[config.mk]
export PLATFORM = asap7
export DESIGN_NAME = ex_muldiv_seq
export DESIGN_NICKNAME = d
export VERILOG_FILES = /design/src/rtl/ex_muldiv_seq.sv
export SDC_FILE = /design/constraint.sdc
export NUM_CORES = 1
export LEC_CHECK = 0
export BUFFER_PORTS_ARGS = -buffer_cell BUFx2_ASAP7_75t_R
export CAP_MARGIN = 10
export CORE_MARGIN = 0.75
export CORE_UTILIZATION = 55
export CORNER = TC
export CTS_BUF_LIST = BUFx8_ASAP7_75t_R
export DETAILED_ROUTE_END_ITERATION = 6
export GPL_ROUTABILITY_DRIVEN = 0
export PLACE_DENSITY = 0.75
export SYNTH_ARGS = -nofsm -noshare
export SYNTH_HDL_FRONTEND = slang
export SYNTH_SLANG_ARGS = --single-unit
[constraint.sdc]
# times in ps, capacitances in fF
create_clock -name clk -period 1660 [get_ports clk]
set_clock_uncertainty 5 [all_clocks]
set_input_delay 249 -clock clk [delete_from_list [all_inputs] [get_ports clk]]
set_output_delay 249 -clock clk [all_outputs]
set_load 2 [all_outputs]
[src/rtl/ex_muldiv_seq.sv]
// Iterative RV32M multiply/divide sequencer for the EX stage.
// Stalls the front of the pipeline while an operation runs and pulses done with the result.
module ex_muldiv_seq #(
    parameter int unsigned REG_WIDTH = 32
) (
    input  logic                 clk,
    input  logic                 reset,
    input  logic                 start,
    input  logic [2:0]           op,
    input  logic [REG_WIDTH-1:0] src_a,
    input  logic [REG_WIDTH-1:0] src_b,
    input  logic                 flush,
    output logic                 stall,
    output logic                 busy,
    output logic                 done,
    output logic [REG_WIDTH-1:0] result
);

    localparam int unsigned W  = REG_WIDTH;
    localparam int unsigned CW = $clog2(REG_WIDTH);
    localparam logic [W-1:0] MOST_NEG = {1'b1, {(W-1){1'b0}}};

    typedef enum logic [1:0] {
        S_IDLE,
        S_RUN,
        S_FIX,
        S_DONE
    } state_t;

    typedef enum logic [2:0] {
        OP_MUL    = 3'b000,
        OP_MULH   = 3'b001,
        OP_MULHSU = 3'b010,
        OP_MULHU  = 3'b011,
        OP_DIV    = 3'b100,
        OP_DIVU   = 3'b101,
        OP_REM    = 3'b110,
        OP_REMU   = 3'b111
    } op_t;

    state_t          state_q, state_d;
    op_t             op_q, op_d;
    logic [CW-1:0]   count_q, count_d;
    logic [2*W-1:0]  prod_q, prod_d;
    logic [W-1:0]    opb_q, opb_d;
    logic            neg_q, neg_d;
    logic [W-1:0]    result_q, result_d;

    // Operand decode for a new request
    op_t             op_in;
    logic            a_signed, b_signed;
    logic            a_neg, b_neg;
    logic [W-1:0]    a_mag, b_mag;
    logic            div_by_zero, div_ovf;

    assign op_in    = op_t'(op);
    assign a_signed = op_in inside {OP_MUL, OP_MULH, OP_MULHSU, OP_DIV, OP_REM};
    assign b_signed = op_in inside {OP_MUL, OP_MULH, OP_DIV, OP_REM};
    assign a_neg    = a_signed & src_a[W-1];
    assign b_neg    = b_signed & src_b[W-1];
    assign a_mag    = a_neg ? ('0 - src_a) : src_a;
    assign b_mag    = b_neg ? ('0 - src_b) : src_b;
    assign div_by_zero = op_in[2] & (src_b == '0);
    assign div_ovf     = (op_in == OP_DIV || op_in == OP_REM) &&
                         (src_a == MOST_NEG) && (src_b == '1);

    // Shift-add multiply step: prod_q = {partial high, remaining multiplier bits}
    logic [W:0]      mul_sum;
    logic [2*W-1:0]  mul_next;

    assign mul_sum  = {1'b0, prod_q[2*W-1:W]} + (prod_q[0] ? {1'b0, opb_q} : '0);
    assign mul_next = {mul_sum, prod_q[W-1:1]};

    // Restoring divide step: prod_q = {remainder, quotient/dividend}
    logic [W:0]      rem_sh, rem_diff;
    logic            div_ge;
    logic [2*W-1:0]  div_next;

    assign rem_sh   = {prod_q[2*W-1:W], prod_q[W-1]};
    assign rem_diff = rem_sh - {1'b0, opb_q};
    assign div_ge   = ~rem_diff[W];
    assign div_next = div_ge ? {rem_diff[W-1:0], prod_q[W-2:0], 1'b1}
                             : {rem_sh[W-1:0],   prod_q[W-2:0], 1'b0};

    // Sign correction applied in FIX
    logic [2*W-1:0]  mul_full;
    logic [W-1:0]    div_sel, div_fix, fix_val;

    assign mul_full = neg_q ? ('0 - prod_q) : prod_q;
    assign div_sel  = op_q[1] ? prod_q[2*W-1:W] : prod_q[W-1:0];
    assign div_fix  = neg_q ? ('0 - div_sel) : div_sel;
    assign fix_val  = op_q[2]           ? div_fix :
                      (op_q == OP_MUL)  ? mul_full[W-1:0] : mul_full[2*W-1:W];

    always_comb begin
        state_d  = state_q;
        op_d     = op_q;
        count_d  = count_q;
        prod_d   = prod_q;
        opb_d    = opb_q;
        neg_d    = neg_q;
        result_d = result_q;
        stall    = 1'b0;

        unique case (state_q)
            S_IDLE: begin
                stall = start & ~flush;
                if (start && !flush) begin
                    op_d    = op_in;
                    neg_d   = (op_in == OP_REM) ? a_neg : (a_neg ^ b_neg);
                    count_d = CW'(REG_WIDTH - 1);
                    if (op_in[2]) begin
                        prod_d = {{W{1'b0}}, a_mag};
                        opb_d  = b_mag;
                    end else begin
                        prod_d = {{W{1'b0}}, b_mag};
                        opb_d  = a_mag;
                    end
                    state_d = S_RUN;
                    if (div_by_zero) begin
                        result_d = op_in[1] ? src_a : '1;
                        state_d  = S_DONE;
                    end else if (div_ovf) begin
                        result_d = op_in[1] ? '0 : src_a;
                        state_d  = S_DONE;
                    end
                end
            end
            S_RUN: begin
                stall   = 1'b1;
                prod_d  = op_q[2] ? div_next : mul_next;
                count_d = count_q - CW'(1);
                if (count_q == '0) begin
                    state_d = S_FIX;
                end
            end
            S_FIX: begin
                stall    = 1'b1;
                result_d = fix_val;
                state_d  = S_DONE;
            end
            S_DONE: begin
                state_d = S_IDLE;
            end
            default: begin
                state_d = S_IDLE;
            end
        endcase

        // A redirect squashes whatever is in flight without touching result
        if (flush && state_q != S_IDLE) begin
            state_d  = S_IDLE;
            result_d = result_q;
        end
    end

    always_ff @(posedge clk) begin
        if (reset) begin
            state_q  <= S_IDLE;
            op_q     <= OP_MUL;
            count_q  <= '0;
            prod_q   <= '0;
            opb_q    <= '0;
            neg_q    <= 1'b0;
            result_q <= '0;
        end else begin
            state_q  <= state_d;
            op_q     <= op_d;
            count_q  <= count_d;
            prod_q   <= prod_d;
            opb_q    <= opb_d;
            neg_q    <= neg_d;
            result_q <= result_d;
        end
    end

    assign busy   = (state_q != S_IDLE);
    assign done   = (state_q == S_DONE);
    assign result = result_q;

endmodule

==> results of run 1 <==
[layout make-up]
class                   count  area, um2  area share
inverters                 152       6.79      0.0237
flip-flops and latches    139       40.6       0.141
repair buffers            122       9.21      0.0321
clock inverters            14       2.00     0.00696
multi-input cells        1984        220       0.768
well taps                 168       4.90      0.0171
clock buffers              18       3.15      0.0110
[through the flow]
step / hold WS (ps) / setup WS (ps) / cells / instance area, um2
after floorplan: 51.4 / 1042 / 2502 / 285
after global routing: 57.1 / 946 / 2597 / 287
after global placement: 53.4 / 914 / 2565 / 282
final: 53.8 / 951 / 2597 / 287
after detailed placement: 54.0 / 902 / 2565 / 282
after CTS: 54.4 / 974 / 2597 / 287
[synthesized netlist by cell type, drive strengths merged (27+ instances only)]
master	count	area, um2
AND4	62	6.40
AO21	263	23.0
AND2	186	16.3
OR2	62	5.51
OAI21	42	4.90
BUF	227	17.8
AND5	27	3.67
AO32	39	4.55
INV	152	6.75
MAJ	66	8.66
OR3	109	9.55
AO221	27	3.95
XOR2	65	10.4
AOI211	41	7.17
DFFHQN	139	40.5
NAND2	163	14.3
AND3	119	10.5
OA211	190	22.2
XNOR2	196	31.5
NOR2	87	7.61
OA21	118	12.0
[routing by layer]
layer | track usage | up-vias
M6 | 0 | 0
M4 | 0.0397 | 207
M3 | 0.316 | 2100
M2 | 0.369 | 13315
M5 | 0.0243 | 9
M1 | - | 8761
M7 | 0 | -
[state kept, by name, summed over array words and instances (netlist names)]
signal / cells
neg_q: 1
op_q: 3
state_q: 2
result: 32
prod_q: 64
count_q: 5
opb_q: 32
[power by group]
| group | internal (mW) | leakage (nW) | total [mW] | switching [mW] |
|---|---|---|---|---|
| Sequential | 0.108 | 31.2 | 0.124 | 0.0160 |
| Combinational | 0.0975 | 237 | 0.188 | 0.0907 |
| Clock | 0.0414 | 5.96 | 0.0894 | 0.0480 |
| Total | 0.246 | 274 | 0.401 | 0.155 |
[worst reg2reg max path, delay by kind of cell (launching register included)]
kind,cells,stage delay (ps)
compound gates,7,236
xor+xnor,1,37
fa+ha+maj,1,45
buf+inv,1,93
flops,1,105
simple gates,2,94
[final timing paths]
check,start,endpoint
max,op[2],result[1]$_SDFFE_PP0P_
min,result[26]$_SDFFE_PP0P_,result[26]$_SDFFE_PP0P_
max reg2reg,prod_q[0]$_SDFFE_PP0P_,prod_q[61]$_SDFFE_PP0P_
min reg2reg,result[26]$_SDFFE_PP0P_,result[26]$_SDFFE_PP0P_
[cells by family after synthesis]
logic type      Yosys count  share of synthesized area
fa+ha+maj                68                     0.0318
compound gates          811                      0.321
simple gates            844                      0.272
buf+inv                 379                     0.0862
flops                   139                      0.142
xor+xnor                261                      0.147
==> summary.txt, run 1 <==
Clock network
  – Worst-skew pair later-pin latency: 71 ps
  – Setup Buffers After CTS: 0
  – CTS tree: done
  – CTS buffer count: 17
  – PostCTS Resize Cnt: 0
  – TritonCTS Sinks: 139
  – Hold-fix buffers, CTS: 0
  – Root buf cell: BUFx8
  – CTS Buffer Depth: 2
  – H-tree levels: 4
  – Clk slew on worst S/H paths: 18 ps

Critical path
  – WP data arrival: 765 ps
  – Reg2Reg Depth: 12
  – Worst reg2reg setup slack: 1030 ps
  – Slowest CP cell: INVx1
  – Crit-path max cell delay: 93 ps
  – CP cell instances: BUFx3 > INVx1 > OR4x1 > INVx1 > AND4x1 > NOR2x1 > OAI21x1 > OAI21x1 > AO21x1 > AO21x1 > OA211x2
  – WP depth: 11
  – WP data required: 1716 ps
  – CP Class: in -> reg
  – Startpoint Class: input port
  – Critical path endpoint category: flop
  – Bufs and invs on worst path: 3
  – Critical path fanouts, max: 53
  – CP top delay family: compound AO/OA/AOI/OAI gates

Layout
  – Nets: 2,489
  – FILL cells: 2,712
  – Fin util: 0.557
  – Most common cell after layout, fill and taps aside: AO21x1
  – Area Growth Syn to Fin: 0.536%
  – Ratio of cells with drive above 1 in the final layout: 0.445
  – ANT cells: 0
  – Commonest non-fill, non-tap cells in the layout: AO21x1, XNOR2x2, OA211x2

Timing
  – Max Slew Vio Count: 0
  – Unrepaired setup endpoints after global routing: no
  – Max frequency: 1410 MHz
  – Final setup violation count: 0
  – Final Hold Fails: 0
  – Final setup TNS: 0 ps
  – Slew headroom: 0.154
  – Fin crit share: 0.427
  – Least-Margin Pin Slew: 271 ps
  – Fin crit period: 709 ps

Synth
  – Syn Inst Count: 2,502
  – Async SR Flop Fraction: 0
  – Yosys reg bits: 139
  – Syn_area_per_cell: 0.114 um2
  – Distinct cells, synth: 51
  – Syn Nets: 2,575
  – Syn Std Cell Area: 285 um2
  – Main synth FF type: DFFHQNx1
  – Yosys warning count: 1
  – Sequential share of the synthesized area: 0.142

Die
  – FP Rows: 84
  – Die Area: 590 um2
  – Ports: 106
  – Die Y: 24.3 um
  – CORE AREA: 516 um2
  – Initial Util: 0.554
  – Die Width: 24.3 um

Placement
  – Post-DP HPWL: 5920 um
  – PortBufs: 105

Drt
  – Via count: 24,392
  – Routed Antenna Nets: 0
  – M4 routed WL: 1100 um
  – Routed length per instance: 3.01 um
  – Via-to-Cell Ratio: 9.39
  – M2 Wirelength: 2680 um
  – Pre-antenna DRT Iters: 4
  – Max Used Layer: M6
  – Detail Route M3 WL: 3840 um
  – Final wirelength: 7830 um
  – Iteration-0 DRC Markers: 664
  – Drt drc: 0

Hold path
  – Hold Path Class: reg -> reg
  – Worst Hold Depth: 1

GRT
  – Vias in the first global route: 20,756
  – GRT overflow: 0
  – Total GRT Usage: 0.155
  – First-pass GRT wire length: 11,500 um
  – Largest net degree at the start of global routing: 78

Power and ir drop
  – P_leak: 274 nW
  – Max IR drop VDD: 0.532 mV
  – Pwr dens: 1400 nW/um2
  – Power Total: 0.401 mW

Outcome
  – Status: finished clean

Job
  – Max Cap Viol: 0
(Power assumes the default switching activity.)
==> inputs of run 2 (changes only) <==
clock period = 690 ps   (was 1660 ps; I/O delays follow)
==> summary.txt, run 2 (synthesized netlist as in run 1, its figures left out) <==
Outcome
  – Status: finished clean

Timing
  – Final setup violation count: 0 (unchanged)
  – Unrepaired setup endpoints after global routing: no
  – Final Hold Fails: 0 (unchanged)
  – Slew headroom: 0.234 (+0.0801)
  – Max frequency: 1720 MHz
  – Max Slew Vio Count: 0 (unchanged)
  – Fin crit period: 582 ps
  – Final setup TNS: 0 ps (unchanged)
  – Fin crit share: 0.843
  – Least-Margin Pin Slew: 245 ps (-25.6 ps)

Die
  – Initial Util: 0.554 (unchanged)
  – Die Area: 590 um2 (unchanged)
  – FP Rows: 84 (unchanged)
  – Ports: 106 (unchanged)
  – CORE AREA: 516 um2 (unchanged)
  – Die Y: 24.3 um (unchanged)
  – Die Width: 24.3 um (unchanged)

Power and ir drop
  – Max IR drop VDD: 1.24 mV (+130%)
  – P_leak: 278 nW (+1.5%)
  – Pwr dens: 3360 nW/um2 (+140%)

GRT
  – First-pass GRT wire length: 11,700 um (+1.0%)
  – Total GRT Usage: 0.159 (+0.00355)
  – GRT overflow: 0 (unchanged)
  – Largest net degree at the start of global routing: 117 (+50%)
  – Vias in the first global route: 20,805 (+0.24%)

Clock network
  – Root buf cell: BUFx8
  – PostCTS Resize Cnt: 0 (unchanged)
  – Hold-fix buffers, CTS: 0 (unchanged)
  – CTS tree: done
  – CTS buffer count: 17 (unchanged)
  – H-tree levels: 4 (unchanged)
  – TritonCTS Sinks: 139 (unchanged)
  – Setup Buffers After CTS: 0 (unchanged)
  – Clk slew on worst S/H paths: 18 ps (about the same)
  – CTS Buffer Depth: 2 (unchanged)
  – Worst-skew pair later-pin latency: 71 ps (about the same)

Hold path
  – Worst Hold Depth: 2 (+1)
  – Hold Path Class: in -> reg

Drt
  – Drt drc: 0 (unchanged)
  – Via count: 24,410 (+0.074%)
  – M2 Wirelength: 2680 um (-0.11%)
  – Final wirelength: 7950 um (+1.6%)
  – Detail Route M3 WL: 3850 um (+0.13%)
  – Routed Antenna Nets: 0 (unchanged)
  – Via-to-Cell Ratio: 9.33 (-0.65%)
  – Pre-antenna DRT Iters: 4 (unchanged)
  – M4 routed WL: 1170 um (+6.3%)
  – Routed length per instance: 3.04 um (+0.87%)
  – Iteration-0 DRC Markers: 681 (+2.6%)

Critical path
  – Critical path endpoint category: flop
  – WP data required: 747 ps (-968 ps)
  – WP data arrival: 639 ps (-125 ps)
  – Worst reg2reg setup slack: 108 ps (-922 ps)
  – CP Class: reg -> reg
  – Critical path fanouts, max: 33 (-38%)
  – Reg2Reg Depth: 10 (-2)
  – Startpoint Class: flop

Layout
  – ANT cells: 0 (unchanged)
  – Most common cell after layout, fill and taps aside: AO21x1
  – Commonest non-fill, non-tap cells in the layout: AO21x1, XNOR2x2, OA211x2
  – Fin util: 0.560 (+0.00368)
  – Max FFs per register: 64 (unchanged)
  – Area Growth Syn to Fin: 1.20%
  – Largest register by flop count: prod_q
  – Ratio of cells with drive above 1 in the final layout: 0.450 (+0.00430)
  – Nets: 2,508 (+0.76%)

Placement
  – PortBufs: 105 (unchanged)
  – Post-DP HPWL: 6060 um (+2.5%)

Job
  – Max Cap Viol: 0 (unchanged)
## run 2: changes by cell type in the layout (fill, tap and decap cells not counted), sizes merged
cell / previous run / this run
BUF: 140 / 159
## run 2: layout make-up
cell class,count,area (um2)
clock buffers,18,3.15
fillers,2704,227
clock inverters,14,2.00
inverters,152,6.79
repair buffers,141,11.1
well taps,168,4.90
flip-flops and latches,139,40.6
multi-input cells,1984,220
## run 2: metal layers
layer  track usage  share of wire  up-vias
M4          0.0467           0.15      241
M6               0         0.0011        0
M5          0.0357          0.031       15
M1               -              -     8798
M2           0.367           0.34    13198
M7               0              0        -
M3           0.319           0.48     2158
## run 2: per-stage QoR
stage	hold WS, ps	setup WS [ps]	cells	total power [mW]	instance area [um2]
after floorplan	51.4	112	2502	0.702	285
after global placement	54.2	119	2584	0.749	284
after detailed placement	54.4	112	2584	0.754	284
after CTS	40.8	113	2616	0.962	289
after global routing	40.1	95.2	2616	0.992	289
final	45.1	108	2616	0.970	289
## run 2: critical path, cell delays in order, from the launching register on
cell and delay (ps):
DFFHQNx1 97, INVx1 51, AO22x1 45, AO221x1 41, AND4x2 32, OA31x2 31
OA211x2 42, OR3x2 90, AND5x1 54, OR5x1 43, OA211x2 32
## run 2: where the power goes
group	internal, mW	switching (mW)	total [mW]
sequential	0.259	0.0364	0.295
combinational	0.236	0.222	0.458
clock	0.0998	0.116	0.216
## run 2: worst paths after layout
check,end,start
worst max-delay path,prod_q[59]$_SDFFE_PP0P_,prod_q[36]$_SDFFE_PP0P_
worst min-delay path,state_q[0]$_SDFFE_PP0P_,flush
worst max register to register,prod_q[59]$_SDFFE_PP0P_,prod_q[36]$_SDFFE_PP0P_
worst min register to register,result[26]$_SDFFE_PP0P_,result[26]$_SDFFE_PP0P_
==> inputs of run 3 (changes only) <==
clock period = 550 ps   (was 690 ps; I/O delays follow)
==> summary.txt, run 3 (synthesized netlist as in run 1, its figures left out) <==
Outcome
  – Status: finished clean

Power and ir drop
  – P_leak: 291 nW (+4.5%)
  – Max IR drop VDD: 1.64 mV (+32%)
  – Pwr dens: 4170 nW/um2 (+24%)

Die
  – CORE AREA: 516 um2 (unchanged)
  – Ports: 106 (unchanged)
  – Die Area: 590 um2 (unchanged)
  – Die Width: 24.3 um (unchanged)
  – Die Y: 24.3 um (unchanged)
  – Initial Util: 0.554 (unchanged)
  – FP Rows: 84 (unchanged)

Critical path
  – Worst r2r src: opb_q[0]$_SDFFE_PP0P_
  – Reg2Reg Capture Point: prod_q[44]$_SDFFE_PP0P_
  – WP depth: 13 (+3)
  – CP top delay family: compound AO/OA/AOI/OAI gates
  – Startpoint Class: flop
  – Slowest CP cell: DFFHQNx1
  – CP Class: reg -> reg
  – WP data required: 608 ps (-140 ps)
  – Critical path endpoint category: flop
  – Reg2Reg Depth: 13 (+3)
  – Worst reg2reg setup slack: 19 ps (-90 ps)
  – Bufs and invs on worst path: 2 (+1)
  – CP cell instances: INVx1 > AND2x2 > FAx1 > AO21x1 > AO221x1 > AND4x2 > OA31x2 > OA211x2 > NOR3x2 > BUFx3 > OR3x1 > AO21x1 > AO32x1
  – Critical Path End: prod_q[44]$_SDFFE_PP0P_
  – Cell mode on critical path: AO21x1
  – WP data arrival: 589 ps (-50 ps)
  – Crit-path max cell delay: 59 ps (-37 ps)
  – Critical path fanouts, max: 16 (-52%)
  – CP Launch Point: opb_q[0]$_SDFFE_PP0P_

Clock network
  – Clk slew on worst S/H paths: 19 ps (about the same)
  – Root buf cell: BUFx8
  – CTS Buffer Depth: 2 (unchanged)
  – TritonCTS Sinks: 139 (unchanged)
  – Setup Buffers After CTS: 0 (unchanged)
  – CTS buffer count: 17 (unchanged)
  – Worst-skew pair later-pin latency: 69 ps (about the same)
  – CTS tree: done
  – Hold-fix buffers, CTS: 0 (unchanged)
  – PostCTS Resize Cnt: 0 (unchanged)
  – H-tree levels: 4 (unchanged)

Drt
  – Drt drc: 0 (unchanged)
  – Detail Route M3 WL: 4000 um (+3.9%)
  – Via count: 24,909 (+2.0%)
  – Pre-antenna DRT Iters: 6 (+2)
  – Via-to-Cell Ratio: 9.28 (-0.54%)
  – M4 routed WL: 1150 um (-1.4%)
  – Final wirelength: 8070 um (+1.5%)
  – M2 Wirelength: 2660 um (-0.82%)
  – Routed Antenna Nets: 0 (unchanged)
  – Routed length per instance: 3.01 um (-1.1%)
  – Iteration-0 DRC Markers: 767 (+13%)

Timing
  – Max frequency: 1880 MHz (+9.5%)
  – Fin crit period: 531 ps (-50.4 ps)
  – Final setup violation count: 0 (unchanged)
  – Fin crit share: 0.966 (+0.123)
  – Unrepaired setup endpoints after global routing: no
  – Least-Margin Pin Slew: 213 ps (-31.9 ps)
  – Final Hold Fails: 0 (unchanged)
  – Slew headroom: 0.334 (+0.0997)
  – Final setup TNS: 0 ps (unchanged)
  – Max Slew Vio Count: 0 (unchanged)

Placement
  – Placed Cells: 2,652 (+2.6%)
  – PortBufs: 105 (unchanged)
  – Dpl cell area: 290 um2 (+2.2%)
  – Post-DP HPWL: 6190 um (+2.0%)

Layout
  – FILL cells: 2,714 (+0.37%)
  – Largest register by flop count: prod_q
  – Final instance area: 295 um2 (+2.2%)
  – Commonest non-fill, non-tap cells in the layout: AO21x1, XNOR2x2, OA211x2
  – Final Non-Filler Cells: 2,684 (+2.6%)
  – Max FFs per register: 64 (unchanged)
  – Nets: 2,576 (+2.7%)
  – ANT cells: 0 (unchanged)
  – Ratio of cells with drive above 1 in the final layout: 0.465 (+0.0149)
  – Most common cell after layout, fill and taps aside: AO21x1
  – Area Growth Syn to Fin: 3.42%

GRT
  – Vias in the first global route: 21,238 (+2.1%)
  – Total GRT Usage: 0.160 (+0.00172)
  – First-pass GRT wire length: 11,800 um (+1.3%)
  – GRT overflow: 0 (unchanged)
  – Largest net degree at the start of global routing: 114 (-2.6%)

Job
  – Max Cap Viol: 0 (unchanged)

Hold path
  – Hold Path Class: in -> reg
## run 3: metal layers
layer  track usage  up-vias  part of all wire
M7               0        -                 0
M6         0.00293        0            0.0020
M5          0.0327       12             0.031
M4          0.0455      238              0.14
M3           0.331     2143              0.49
M2           0.365    13582              0.33
M1               -     8934                 -
## run 3: worst min-delay path by stage
stage	slack, ps	start	endpoint	cells past startpoint
floorplan	51	result[26]$_SDFFE_PP0P_	result[26]$_SDFFE_PP0P_	1
global placement	54	result[26]$_SDFFE_PP0P_	result[26]$_SDFFE_PP0P_	1
detailed placement	56	result[26]$_SDFFE_PP0P_	result[26]$_SDFFE_PP0P_	1
CTS	20	flush	state_q[0]$_SDFFE_PP0P_	2
global route	20	flush	state_q[0]$_SDFFE_PP0P_	2
finish	23	flush	state_q[0]$_SDFFE_PP0P_	2
## run 3: where the power goes
part / internal, mW / switching (mW) / total (mW)
logic: 0.307 / 0.301 / 0.608
registers: 0.324 / 0.0287 / 0.353
clock network: 0.125 / 0.146 / 0.271
## run 3: worst reg2reg max path, delay by kind of cell (launching register included)
| family | cells | stage delay (ps) |
|---|---|---|
| fa+ha+maj | 1 | 33 |
| compound gates | 6 | 203 |
| flops | 1 | 59 |
| simple gates | 4 | 154 |
| buf+inv | 2 | 71 |
## run 3: layout make-up
type,instances,area (um2),share of cell area
Inverter,152,6.79,0.0230
Multi-Input combinational cell,1984,220,0.746
Timing Repair Buffer,209,17.5,0.0592
Clock buffer,18,3.15,0.0107
Sequential cell,139,40.6,0.138
Clock inverter,14,1.98,0.00672
Tap cell,168,4.90,0.0166
## run 3: through the flow
step	hold WS, ps	worst slack, ps	util	total power [mW]
after detailed placement	55.9	26.7	0.563	0.961
after floorplan	51.4	2.79	-	0.881
after global routing	20.0	5.77	0.573	1.26
after global placement	54.4	33.7	0.563	0.955
final	23.5	18.7	0.573	1.23
after CTS	19.7	27.5	0.573	1.22
